File: src/rtl/sdf_bf_if.sv
// Complex sample stream between SDF FFT stages.
// One word per cycle when valid is high; sop marks a frame start.
interface sdf_bf_if #(
  parameter int WIDTH = 16
);
  logic                    valid;
  logic                    sop;
  logic signed [WIDTH-1:0] re;
  logic signed [WIDTH-1:0] im;

  modport master (output valid, sop, re, im);
  modport slave  (input  valid, sop, re, im);
endinterface

File: src/rtl/sdf_bf_stage.sv
// Radix-2 single-path delay-feedback butterfly stage.
// Stallable on valid; optional -j rotation for BF2II use.
module sdf_bf_stage #(
  parameter int WIDTH       = 16,
  parameter int DEPTH       = 8,
  parameter int SCALE       = 1,
  parameter int TRIVIAL_MUL = 0
) (
  input  logic     clk,
  input  logic     rst,
  sdf_bf_if.slave  in_s,
  sdf_bf_if.master out_m
);

  localparam int LD = $clog2(DEPTH);
  localparam int CW = LD + 1 + ((TRIVIAL_MUL != 0) ? 1 : 0);

  typedef logic signed [WIDTH-1:0] word_t;
  typedef logic signed [WIDTH:0]   wide_t;

  localparam word_t MAXV = {1'b0, {(WIDTH-1){1'b1}}};
  localparam word_t MINV = {1'b1, {(WIDTH-1){1'b0}}};

  function automatic word_t neg_sat(input word_t x);
    return (x == MINV) ? MAXV : -x;
  endfunction

  function automatic word_t fit(input wide_t x);
    if (SCALE != 0)
      return x[WIDTH:1];
    if (x[WIDTH] != x[WIDTH-1])
      return x[WIDTH] ? MINV : MAXV;
    return x[WIDTH-1:0];
  endfunction

  logic [CW-1:0] cnt;
  logic [LD:0]   low;
  logic          primed;
  logic          h;
  logic          accept;
  logic          quad;

  assign low    = cnt[LD:0];
  assign h      = cnt[LD];
  assign accept = in_s.valid & ~rst;

  // Last quarter of the 4*DEPTH block gets the -j rotation
  generate
    if (TRIVIAL_MUL != 0) begin : g_tm
      assign quad = &cnt[CW-1:CW-2];
    end else begin : g_no_tm
      assign quad = 1'b0;
    end
  endgenerate

  logic [2*WIDTH-1:0] dl [DEPTH];

  word_t x_re, x_im;
  word_t d_re, d_im;
  word_t p_re, p_im;
  word_t c_re, c_im;
  wide_t s_re, s_im;
  wide_t t_re, t_im;

  always_comb begin
    x_re = quad ? in_s.im : in_s.re;
    x_im = quad ? neg_sat(in_s.re) : in_s.im;
    d_re = dl[DEPTH-1][2*WIDTH-1:WIDTH];
    d_im = dl[DEPTH-1][WIDTH-1:0];
    s_re = {d_re[WIDTH-1], d_re} + {x_re[WIDTH-1], x_re};
    s_im = {d_im[WIDTH-1], d_im} + {x_im[WIDTH-1], x_im};
    t_re = {d_re[WIDTH-1], d_re} - {x_re[WIDTH-1], x_re};
    t_im = {d_im[WIDTH-1], d_im} - {x_im[WIDTH-1], x_im};
    p_re = h ? fit(t_re) : x_re;
    p_im = h ? fit(t_im) : x_im;
    c_re = h ? fit(s_re) : d_re;
    c_im = h ? fit(s_im) : d_im;
  end

  // Delay line is not reset: nothing reaches the output before primed
  always_ff @(posedge clk) begin
    if (accept) begin
      dl[0] <= {p_re, p_im};
      for (int i = 1; i < DEPTH; i++)
        dl[i] <= dl[i-1];
    end
  end

  logic  o_valid;
  logic  o_sop;
  word_t o_re;
  word_t o_im;

  always_ff @(posedge clk) begin
    if (rst) begin
      cnt     <= '0;
      primed  <= 1'b0;
      o_valid <= 1'b0;
      o_sop   <= 1'b0;
      o_re    <= '0;
      o_im    <= '0;
    end else begin
      o_valid <= accept & (primed | h);
      o_sop   <= accept & h &
                 (low == (LD+1)'(DEPTH));
      if (accept) begin
        cnt <= cnt + 1'b1;
        if (&low)
          primed <= 1'b1;
        if (primed | h) begin
          o_re <= c_re;
          o_im <= c_im;
        end
      end
    end
  end

  assign out_m.valid = o_valid;
  assign out_m.sop   = o_sop;
  assign out_m.re    = o_re;
  assign out_m.im    = o_im;

endmodule

File: src/flat_wrapper.sv
// flat-port wrapper written by rule: the top's interface ports become plain ports
module sdf_bf_stage_flat 
#(
  parameter int WIDTH       = 16,
  parameter int DEPTH       = 8,
  parameter int SCALE       = 1,
  parameter int TRIVIAL_MUL = 0
)
  (clk, rst, in_s_valid, in_s_sop, in_s_re, in_s_im, out_m_valid, out_m_sop, out_m_re, out_m_im);
  sdf_bf_if #(.WIDTH(WIDTH)) in_s_i ();
  sdf_bf_if #(.WIDTH(WIDTH)) out_m_i ();
  input  logic clk;
  input  logic rst;
  input wire logic [$bits(in_s_i.valid)-1:0] in_s_valid;
  input wire logic [$bits(in_s_i.sop)-1:0] in_s_sop;
  input wire logic [$bits(in_s_i.re)-1:0] in_s_re;
  input wire logic [$bits(in_s_i.im)-1:0] in_s_im;
  output wire logic [$bits(out_m_i.valid)-1:0] out_m_valid;
  output wire logic [$bits(out_m_i.sop)-1:0] out_m_sop;
  output wire logic [$bits(out_m_i.re)-1:0] out_m_re;
  output wire logic [$bits(out_m_i.im)-1:0] out_m_im;
  assign in_s_i.valid = in_s_valid;
  assign in_s_i.sop = in_s_sop;
  assign in_s_i.re = in_s_re;
  assign in_s_i.im = in_s_im;
  assign out_m_valid = out_m_i.valid;
  assign out_m_sop = out_m_i.sop;
  assign out_m_re = out_m_i.re;
  assign out_m_im = out_m_i.im;
  sdf_bf_stage #(.WIDTH(WIDTH), .DEPTH(DEPTH), .SCALE(SCALE), .TRIVIAL_MUL(TRIVIAL_MUL)) u_core (.clk(clk), .rst(rst), .in_s(in_s_i), .out_m(out_m_i));
endmodule
File: config.mk
export PLATFORM = asap7
export DESIGN_NAME = sdf_bf_stage_flat
export DESIGN_NICKNAME = d
export VERILOG_FILES = /design/src/rtl/sdf_bf_if.sv /design/src/rtl/sdf_bf_stage.sv /design/src/flat_wrapper.sv
export SDC_FILE = /design/constraint.sdc
export NUM_CORES = 1
export LEC_CHECK = 0
export BUFFER_PORTS_ARGS = -buffer_cell BUFx2_ASAP7_75t_R
export CAP_MARGIN = 20
export CORE_ASPECT_RATIO = 1.75
export CORE_MARGIN = 1.5
export CORE_UTILIZATION = 62
export CORNER = TC
export CTS_CLUSTER_DIAMETER = 15
export DETAILED_ROUTE_END_ITERATION = 10
export PLACE_DENSITY = 0.82
export SLEW_MARGIN = 30
export SYNTH_ARGS = -nofsm -noshare
export SYNTH_HDL_FRONTEND = slang
export SYNTH_SLANG_ARGS = --single-unit
File: constraint.sdc
# times in ps, capacitances in fF
create_clock -name clk -period 590 [get_ports clk]
set_clock_uncertainty 10 [all_clocks]
set_input_delay 118 -clock clk [delete_from_list [all_inputs] [get_ports clk]]
set_output_delay 118 -clock clk [all_outputs]
set_load 2 [all_outputs]
# Yosys cells after proc, flatten, opt, wreduce, memory -nomap -nowiden
# Memory sizes are Yosys's and may differ from the RTL's.
# Cells that the tools add are included.
[word_totals]
ff_bits = 39
latch_bits = 0
mem_bits_rw = 256
rom_bits = 0
elab_cells = 27
mem_count = 1
[memory_table]
columns = ["name", "depth", "word_bits", "read_ports", "rd_clocked_by_memory_dff", "write_ports", "line_no", "text"]
rows = [
  ["u_core.dl", 8, 32, 8, 0, 8, "sdf_bf_stage.sv:56", "logic [2*WIDTH-1:0] dl [DEPTH];"],
]
[classes]
n_addsub = 5
multipliers = 0
n_div = 0
n_lt_le_gt_ge = 0
n_eq_ne = 1
shift = 0
n_mux = 6
n_bitwise = 6
n_reduce_logical = 2
[ops]
columns = ["op", "n"]
rows = [
  ["16-bit 2-to-1 mux", 4],
  ["16-bit by 16-bit adder with 17-bit output", 2],
  ["16-bit by 16-bit subtractor with 17-bit output", 2],
  ["5-bit AND reduction", 1],
  ["4-bit by 1-bit adder with 4-bit output (second input constant)", 1],
  ["1-bit AND", 4],
  ["4-bit == test (second input constant)", 1],
  ["1-bit 2-to-1 mux", 2],
  ["2-bit AND reduction", 1],
  ["1-bit inverter", 1],
  ["1-bit OR", 1],
]

# Logic depth before layout (Yosys ltp)
# Gate-level depths: netlist of the first run.
[depth]
word_depth = 4
depth_mapped = 13
mapped_depth_nobuf = 12

# Worst setup path before layout of the first run
# Ideal clock, no wire load.
[synth_path]
kind = "input-to-reg"
start = "input in_s_re[2]"
end = "register u_core.o_re[14] (netlist: u_core.out_m.re[14])"
setup_time_ps = 20.0
arrival_ps = 478.5
t_required_ps = 560.0
path_slack_ps = 81.4
cell_stages = 12
path_buffers = 1
cell_sequence = "BUFx2 AO222x2 OA211x2 AO21x1 AO221x1 AO21x1 MAJx2 MAJx2 FAx1 NAND2x1 OA211x2 AO21x1"
[synth_via]
elab_chain_len = 2
[synth_rtl]
columns = ["element", "line_no", "text"]
rows = [
  ["start: declaration", "flat_wrapper.sv:16", "input wire logic [$bits(in_s_i.re)-1:0] in_s_re;"],
  ["16-bit by 16-bit adder with 17-bit output", "sdf_bf_stage.sv:70", "s_re = {d_re[WIDTH-1], d_re} + {x_re[WIDTH-1], x_re};"],
  ["16-bit 2-to-1 mux", "sdf_bf_stage.sv:76", "c_re = h ? fit(s_re) : d_re;"],
  ["end signal: assignment", "sdf_bf_stage.sv:111", "o_re <= c_re;"],
  ["end: declaration", "sdf_bf_stage.sv:91", "word_t o_re;"],
]
# Every way passes these cells.
# A chain may end at the register's enable or synchronous reset.

==> results of run 1 <==
==> worst max path at each step <==
stage | to | slack, ps
after global routing | u_core.out_m.re[14] | 84
after floorplan | u_core.out_m.re[14] | 81
final | u_core.out_m.re[14] | 93
after detailed placement | u_core.out_m.re[14] | 39
after CTS | u_core.out_m.re[14] | 95
after global placement | u_core.dl[0][14] | 45
==> state kept, by name, indices dropped and copies added, names as in the netlist <==
| register | count |
|---|---|
| u_core.dl | 256 |
| u_core.out_m.im | 16 |
| u_core.out_m.valid | 1 |
| u_core.primed | 1 |
| u_core.out_m.sop | 1 |
| u_core.cnt | 4 |
| u_core.out_m.re | 16 |
==> power groups by stage <==
stage | Combinational (W) | Clock [W] | Sequential, W
finish | 0.000440 | 0.000409 | 0.000851
global route | 0.000459 | 0.000426 | 0.000857
CTS | 0.000434 | 0.000412 | 0.000853
detailed placement | 0.000432 | 0 | 0.000874
global placement | 0.000425 | 0 | 0.000871
floorplan | 0.000404 | 0 | 0.000859
==> cell type report <==
type,instances,area [um2]
inverters,108,4.78
fillers,1581,112
multi-input cells,995,108
clock inverters,4,0.394
flip-flops and latches,295,86.0
well taps,178,5.19
clock buffers,21,5.72
repair buffers,88,9.30
==> synth_stat cells (5+ instances only) <==
library cell and number:
OA21x2 78, XNOR2x2 55, AND3x1 206, INVx1 108
BUFx2 110, NAND2x1 77, OR3x1 28, NOR2x1 13
AO22x1 9, DFFHQNx1 295, OAI22x1 9, MAJx2 40
OA211x2 40, AO21x1 72, AND2x2 37, XOR2x2 19
OAI21x1 25, OR4x1 8, OA22x2 5, FAx1 8
OR2x2 29, AOI21x1 203
==> placed cells by master, fill, tap and decap left out, types with 2 or more instances in the layout <==
cell type / netlist / routed
AOI221x1: 2 / 2
NOR2x1: 13 / 13
FAx1: 8 / 8
OA22x2: 5 / 5
NOR3x1: 2 / 2
XOR2x2: 19 / 19
XNOR2x2: 55 / 55
NAND2x1: 77 / 77
OR5x1: 3 / 3
BUFx6f: 2 / 2
OAI21x1: 25 / 25
AOI21x1: 203 / 203
INVx1: 108 / 106
BUFx2: 110 / 69
AO32x1: 4 / 4
XNOR2x1: 3 / 3
AOI22x1: 2 / 2
OR3x1: 28 / 28
OA211x2: 40 / 40
AND2x2: 37 / 37
OAI22x1: 9 / 9
DFFHQNx1: 295 / 294
BUFx24: 0 / 6
MAJx2: 40 / 40
OA21x2: 78 / 78
BUFx3: 2 / 9
AO21x1: 72 / 72
AO211x2: 2 / 2
INVx3: 0 / 2
BUFx16f: 0 / 16
AND3x1: 206 / 206
BUFx10: 0 / 2
OR2x2: 29 / 29
AND4x1: 3 / 3
OR4x1: 8 / 8
AO22x1: 9 / 9
BUFx8: 0 / 3
AO222x2: 2 / 2
AO221x1: 4 / 4
==> routing by layer <==
metal,vias up,track usage [%]
M1,5150,-
M2,7073,21.8
M3,590,18.6
M4,51,1.35
M5,0,1.69
M6,0,0
M7,-,0
==> metrics by stage <==
stage	cell area, um2	hold WS [ps]	worst slack [ps]
floorplan	207	39.4	81.4
global placement	210	41.6	44.7
detailed placement	211	42.1	39.2
CTS	217	42.1	95.4
global route	219	42.4	84.0
finish	219	41.2	92.7
==> cells by family (layout without fill, tap and decap cells) <==
group / Yosys count / after routing / share of synthesized area, %
buffers and inverters: 222 / 221 / 6.39
xor gates and xnor gates: 77 / 77 / 5.99
adders and majority gates: 49 / 49 / 3.40
DFF: 295 / 295 / 41.6
AOI/OAI and AO/OA: 461 / 461 / 25.1
and+or+nand+nor: 408 / 408 / 17.5
==> run metrics, run 1 <==
Min-Delay Startpoint=u_core.dl[1][6]; mean cell area of the mapped netlist=0.137 um2; Die X-Extent=16.8 um; leading area contributor after synthesis=DFFHQNx1; sequential fraction of design power=50.1%; RR Startpoint=u_core.dl[1][113]; Clock transition at path regs=23 ps; M3 wire len=1.77 mm; detailed placement HPWL=2.38 mm; share of synthesized area occupied by flip-flops and latches=41.6%; average vias per placed instance=7.62; Worst Hold Path EP=u_core.dl[1][6]; WP buf/inv=1; setup fix buffers added after clock tree synthesis=0; effective utilization at floorplan=62.5%; Core Box Area=331 um2; maximum count of clock buffers along a single path=3; antenna viol nets, final=0; fin util=66.2%; TritonCTS clock tree=done; cell depth of the worst flop-to-flop path=12; Largest stage delay, worst path=70 ps; drt first pass iters=6; number of hold-repair buffers added at the cts stage=0; Total Die Area=456 um2; maximum net fanout on the critical path=4; Layout Area Growth over Synthesis=5.89%; mapped cell area=207 um2; stages on the worst setup path=12; count of clock tree sinks=295; capturing element type of the critical path=register; worst supply voltage drop on vdd=2740 uV; endpoints failing hold=0; count of non-filler cells in the finished layout=1689; max-slew headroom at the worst pin=34.4%; sum of routed wire segments on M2=1.39 mm; post-detailed-routing wire length=3.48 mm; areal power density over the cells=7760 nW/um2; reg2reg setup slack=93 ps; synthesized flop and latch total=295; gate family responsible for the most delay along the worst path=compound AO/OA/AOI/OAI gates; part of the power in combinational logic=25.9%; largest net degree at the start of global routing=180; number of endpoints failing setup at the final stage=0; Max Cap Violations=0; clock latency reported for the late side of the worst-skew pair=84 ps; slowest cell on the critical path=DFFHQNx1; internal power contribution=0.00121 W; Leakage Power=193 nW; clock share of power=24.0%; switching part of the total power=28.8%; source of the critical timing path=u_core.dl[1][113]; library cell used as clock root buffer=BUFx8; Total Routing Usage GR=8.98%; Post-route DRC=0; final net count=1547; share of Yosys cell area claimed by the top area cell type=41.6%; category of the most critical setup path=reg -> reg; floorplan row count=89; number of DRC violations after detailed-routing iteration 0=377; I/O pin cnt=70; Cells after Synth=1512; cts repair resizes=0; startpoint type of the worst setup path=register; Final Slew Violations=0; hold crit path type=reg -> reg; number of placed instances, taps included=1658; worst hold path stage count=1; H-tree depth=1; upper clock frequency limit=2010 MHz; dominant cells by area after synthesis=DFFHQNx1, AOI21x1, AND3x1, XNOR2x2, BUFx2; most frequently used flop master after synthesis=DFFHQNx1; Data required, critical path=661 ps; Arrival @ worst endpoint=568 ps; overall power=0.00170 W; distinct cell type count after synthesis=41; share of cells above drive strength 1=28.3%; via count of the first global-routing pass=11700; end of the worst register-to-register path=u_core.out_m.re[14]; run status=finished clean; Diodes inserted=0; setup_tns=0 ps; net switching power=0.000489 W; minimum clock period=497 ps; Top Layer Used=M5; M4 wire length=261 um; cells traversed along the worst timing path=INVx1 > AO222x2 > OA211x2 > AO21x1 > AO221x1 > AO21x1 > MAJx2 > MAJx2 > FAx1 > NAND2x1 > OA211x2 > AO21x1; period utilization=84.3%; wire length of the first global-routing pass=5.62 mm; detail-routed net length per standard cell=2.06 um; final weighted congestion of routability-driven global placement=0.617; number of buffers created by CTS=15; syn nets=1556; worst-margin pin slew=210 ps; total via count in the routed design=12900; unrepaired setup endpoints after global routing=no; number of warnings printed during yosys synthesis=1; PortBufs=68; fraction of registers with async set or reset after synthesis=0%; vertical extent of the die=27.2 um; cell repeated most along the worst path=AO21x1; overflow left after global routing=0
(Power assumes the default switching activity.)
==> run 2: changes to the inputs <==
clock period = 520 ps   (was 590 ps; I/O delays follow)
==> run 2 against run 1 <==
Compared with the run above: final cell count increased by 1.1%; register-to-register slack got worse by 52 ps; sequential share of layout area decreased by 0.24 points; critical endpoint is now u_core.dl[0][14]; largest power group unchanged; highest routed layer unchanged; fmax increased by 3.9%; sequential power increased by 13%.
==> run metrics, run 2 (synthesis results as in run 1) <==
run status=finished clean; final net count=1564; detail-routed net length per standard cell=2.01 um; number of DRC violations after detailed-routing iteration 0=395; worst supply voltage drop on vdd=3750 uV; M3 wire len=1.72 mm; average vias per placed instance=7.53; Leakage Power=194 nW; library cell used as clock root buffer=BUFx8; wire length of the first global-routing pass=5.54 mm; Largest stage delay, worst path=79 ps; number of flip-flops in the largest register=256; Most flops, register=u_core.dl; Final Slew Violations=0; upper clock frequency limit=2090 MHz; Data required, critical path=581 ps; antenna viol nets, final=0; most frequent standard cell in the layout excluding fill and tap cells=DFFHQNx1; Diodes inserted=0; Arrival @ worst endpoint=540 ps; TritonCTS clock tree=done; number of hold-repair buffers added at the cts stage=0; total via count in the routed design=12800; Total Routing Usage GR=8.80%; detailed placement HPWL=2.38 mm; FF/Latch Area=86.0 um2; period utilization=92.1%; clock latency reported for the late side of the worst-skew pair=86 ps; via count of the first global-routing pass=11600; hold crit path type=in -> reg; highest-count cells in the layout ignoring fill and taps=DFFHQNx1, AND3x1, AOI21x1; share of cells above drive strength 1=29.2%; largest net degree at the start of global routing=102; overflow left after global routing=0; slowest cell on the critical path=DFFHQNx1; unrepaired setup endpoints after global routing=no; Max Cap Violations=0; endpoints failing hold=0; floorplan row count=89; final weighted congestion of routability-driven global placement=0.586; vertical extent of the die=27.2 um; category of the most critical setup path=reg -> reg; I/O pin cnt=70; number of buffers created by CTS=15; capturing element type of the critical path=register; cell repeated most along the worst path=OA211x2; maximum count of clock buffers along a single path=3; M4 wire length=226 um; setup_tns=0 ps; Clock transition at path regs=22 ps; startpoint type of the worst setup path=register; sum of routed wire segments on M2=1.40 mm; number of endpoints failing setup at the final stage=0; Post-route DRC=0; count of fill cells added during filler insertion=1607; post-detailed-routing wire length=3.43 mm; fin util=66.6%; gate family responsible for the most delay along the worst path=compound AO/OA/AOI/OAI gates; drt first pass iters=4; Total Die Area=456 um2; worst-margin pin slew=228 ps; PortBufs=68; areal power density over the cells=8820 nW/um2; WP buf/inv=1; maximum net fanout on the critical path=7; area taken by multi-input logic gates=108 um2; count of clock tree sinks=295; Die X-Extent=16.8 um; cts repair resizes=0; max-slew headroom at the worst pin=28.8%; setup fix buffers added after clock tree synthesis=0; Layout Area Growth over Synthesis=6.56%; minimum clock period=479 ps; cells traversed along the worst timing path=AO222x2 > OA211x2 > OA211x2 > OR5x1 > OA211x2 > MAJx2 > MAJx2 > FAx1 > INVx1 > OA211x2 > AOI21x1; H-tree depth=1; Core Box Area=331 um2; effective utilization at floorplan=62.5%
## run 2: changes by cell type in the layout (fill, tap and decap cells not counted), sizes merged
cell,delta
BUF,+19
INV,-2
CKINVDC,+1
## run 2: worst reg2reg max path, stage by stage, from the launching register on
cell and delay, ps:
DFFHQNx1 79, AO222x2 54, OA211x2 41, OA211x2 37, OR5x1 42, OA211x2 41, MAJx2 31, MAJx2 30
FAx1 37, INVx1 13, OA211x2 34, AOI21x1 14
## run 2: per-stage QoR
| stage | area (um2) | worst slack (ps) | hold slack (ps) | std cells | total power, W |
|---|---|---|---|---|---|
| 2_1_floorplan | 207 | 25.4 | 39.4 | 1512 | 0.00143 |
| 3_3_place_gp | 211 | 2.51 | 41.1 | 1673 | 0.00148 |
| 3_5_place_dp | 211 | 2.60 | 41.3 | 1673 | 0.00149 |
| 4_1_cts | 218 | 46.3 | 35.0 | 1699 | 0.00195 |
| 5_1_grt | 220 | 32.3 | 36.1 | 1707 | 0.00199 |
| 6_report | 220 | 41.1 | 39.2 | 1707 | 0.00194 |
## run 2: cell type report
type / instances / share of cell area (%)
multi-input combinational: 995 / 48.8
timing repair buffer: 105 / 4.63
inverter: 108 / 2.17
sequential: 295 / 39.0
clock inverter: 3 / 0.245
clock buffer: 23 / 2.74
tap: 178 / 2.36
## run 2: where the power goes
part / total [W] / leakage, nW / switching (W) / internal (W)
logic: 0.000508 / 118 / 0.000227 / 0.000281
clock network: 0.000471 / 9.73 / 0.000223 / 0.000248
registers: 0.000965 / 65.7 / 0.000103 / 0.000862
## run 2: worst paths after layout
check	start	end	slack [ps]	depth (start not counted)
max	u_core.dl[1][97]	u_core.dl[0][14]	41	11
max reg2reg	u_core.dl[1][97]	u_core.dl[0][14]	41	11
min reg2reg	u_core.dl[0][13]	u_core.dl[0][13]	41	1
min	rst	u_core.cnt[3]	39	3
## run 2: layer usage
layer	GRT usage [%]	up-vias	share of wire (%)
M1	-	5185	-
M2	21.5	7078	41
M3	18.1	520	50
M4	1.28	63	6.6
M5	1.83	0	2.4
M6	0	0	0
M7	0	-	0
==> run 3: changes to the inputs <==
CELL_PAD_IN_SITES_DETAIL_PLACEMENT = 0   (was unset)
CELL_PAD_IN_SITES_GLOBAL_PLACEMENT = 2   (was unset)
CORE_UTILIZATION = 42   (was 62)
PLACE_DENSITY = unset   (was 0.82)
PLACE_DENSITY_LB_ADDON = 0.1   (was unset)
REMOVE_ABC_BUFFERS = 1   (was unset)
TNS_END_PERCENT = 10   (was unset)
==> run 3 against run 2 <==
Compared with the run above: first-iteration DRC count shrank 28%; sequential share of layout area shrank 0.072 points; utilization shrank 21 points; critical endpoint is now u_core.out_m.re[14]; fmax shrank 0.98%.
==> run metrics, run 3 (synthesis results as in run 1) <==
TritonCTS clock tree=done; fin util=45.2%; post-route worst hold slack=41.0 ps; category of the most critical setup path=reg -> reg; Max Cap Violations=0; cells traversed along the worst timing path=INVx1 > AO222x2 > OA211x2 > AO21x1 > AO221x1 > AO21x1 > MAJx2 > MAJx2 > FAx1 > NAND2x1 > OA211x2 > AO21x1; library cell used as clock root buffer=BUFx8; Core Box Area=488 um2; PortBufs=68; run status=finished clean; endpoints failing hold=0; vertical extent of the die=32.4 um; Leakage Power=194 nW; number of endpoints failing setup at the final stage=0; startpoint type of the worst setup path=register; total via count in the routed design=12900; number of buffers created by CTS=17; period utilization=93.0%; wire length of the first global-routing pass=6.31 mm; H-tree depth=1; final weighted congestion of routability-driven global placement=0.553; detail-routed net length per standard cell=2.30 um; Die X-Extent=19.8 um; Post-route DRC=0; Final WS setup=36.4 ps; final net count=1563; hold crit path type=reg -> reg; count of clock tree sinks=295; floorplan row count=108; share of cells above drive strength 1=29.2%; worst supply voltage drop on vdd=3030 uV; detailed placement HPWL=2.62 mm; FF/Latch Area=86.0 um2; Diodes inserted=0; Most flops, register=u_core.dl; WP buf/inv=1; via count of the first global-routing pass=12000; largest net degree at the start of global routing=148; areal power density over the cells=8850 nW/um2; slowest cell on the critical path=DFFHQNx1; capturing element type of the critical path=register; antenna viol nets, final=0; number of DRC violations after detailed-routing iteration 0=285; Total Routing Usage GR=7.48%; drt first pass iters=4; maximum count of clock buffers along a single path=3; overflow left after global routing=0; post-detailed-routing wire length=4.02 mm; pre-CTS setup slack=4.26 ps; cell repeated most along the worst path=AO21x1; worst-margin pin slew=206 ps; max-slew headroom at the worst pin=35.7%; count of fill cells added during filler insertion=2517; Area after DPL=213 um2; average vias per placed instance=7.41; Layout Area Growth over Synthesis=6.75%; minimum clock period=484 ps; unrepaired setup endpoints after global routing=no; cts repair resizes=0; effective utilization at floorplan=42.4%; area taken by multi-input logic gates=108 um2; Clock transition at path regs=19 ps; reg2reg setup slack=36 ps; post-route design area=221 um2; Arrival @ worst endpoint=554 ps; number of hold-repair buffers added at the cts stage=0; upper clock frequency limit=2070 MHz; maximum net fanout on the critical path=4; setup fix buffers added after clock tree synthesis=0; number of flip-flops in the largest register=256; Final Slew Violations=0; Data required, critical path=591 ps; highest-count cells in the layout ignoring fill and taps=DFFHQNx1, AND3x1, AOI21x1; most frequent standard cell in the layout excluding fill and tap cells=DFFHQNx1; gate family responsible for the most delay along the worst path=compound AO/OA/AOI/OAI gates; clock latency reported for the late side of the worst-skew pair=87 ps; Largest stage delay, worst path=70 ps; Total Die Area=640 um2; I/O pin cnt=70
==> run 3: cell types whose count changed in the layout (fill, tap and decap cells not counted) <==
| cell | delta |
|---|---|
| BUFx16f | -5 |
| INVx3 | +3 |
| BUFx10 | +2 |
| BUFx24 | +2 |
| BUFx3 | -2 |
| INVx5 | +2 |
| BUFx12f | -1 |
| BUFx2 | +1 |
| BUFx4f | -1 |
| CKINVDCx5p33 | -1 |
==> run 3: path summary, 6_finish.rpt <==
path                     startpoint             endpoint  cells past startpoint
setup reg to reg  u_core.dl[1][113]  u_core.out_m.re[14]                     12
hold / removal      u_core.dl[0][7]      u_core.dl[0][7]                      1
setup / recovery  u_core.dl[1][113]  u_core.out_m.re[14]                     12
hold reg to reg     u_core.dl[0][7]      u_core.dl[0][7]                      1
==> run 3: stage by stage <==
| step | setup TNS (ps) | power [W] | cells |
|---|---|---|---|
| final | 0 | 0.00195 | 1745 |
| after global routing | 0 | 0.00202 | 1745 |
| after floorplan | -433556 | 0.00142 | 1398 |
| after global placement | 0 | 0.00149 | 1713 |
| after detailed placement | 0 | 0.00150 | 1713 |
| after CTS | 0 | 0.00197 | 1742 |
==> run 3: layout make-up <==
class / instances / share of cell area [%]
multi-input combinational: 995 / 48.7
sequential: 295 / 39.0
timing repair buffer: 102 / 4.37
tap: 216 / 2.85
clock buffer: 22 / 2.62
inverter: 108 / 2.17
clock inverter: 7 / 0.291
==> run 3: report_power, final <==
group | total, W | leakage (nW) | internal, W | switching, W
sequential | 0.000964 | 65.7 | 0.000863 | 0.000101
clock | 0.000481 | 9.70 | 0.000240 | 0.000241
combinational | 0.000508 | 118 | 0.000280 | 0.000227
==> run 3: metal layers <==
metal  wire, um  up-vias  GRT usage (%)
M1            -     5184              -
M2         1710     7340           17.8
M3         2020      362           15.5
M4          234       39           1.70
M5           63        0           1.22
M6            0        0              0
M7            0        -              0
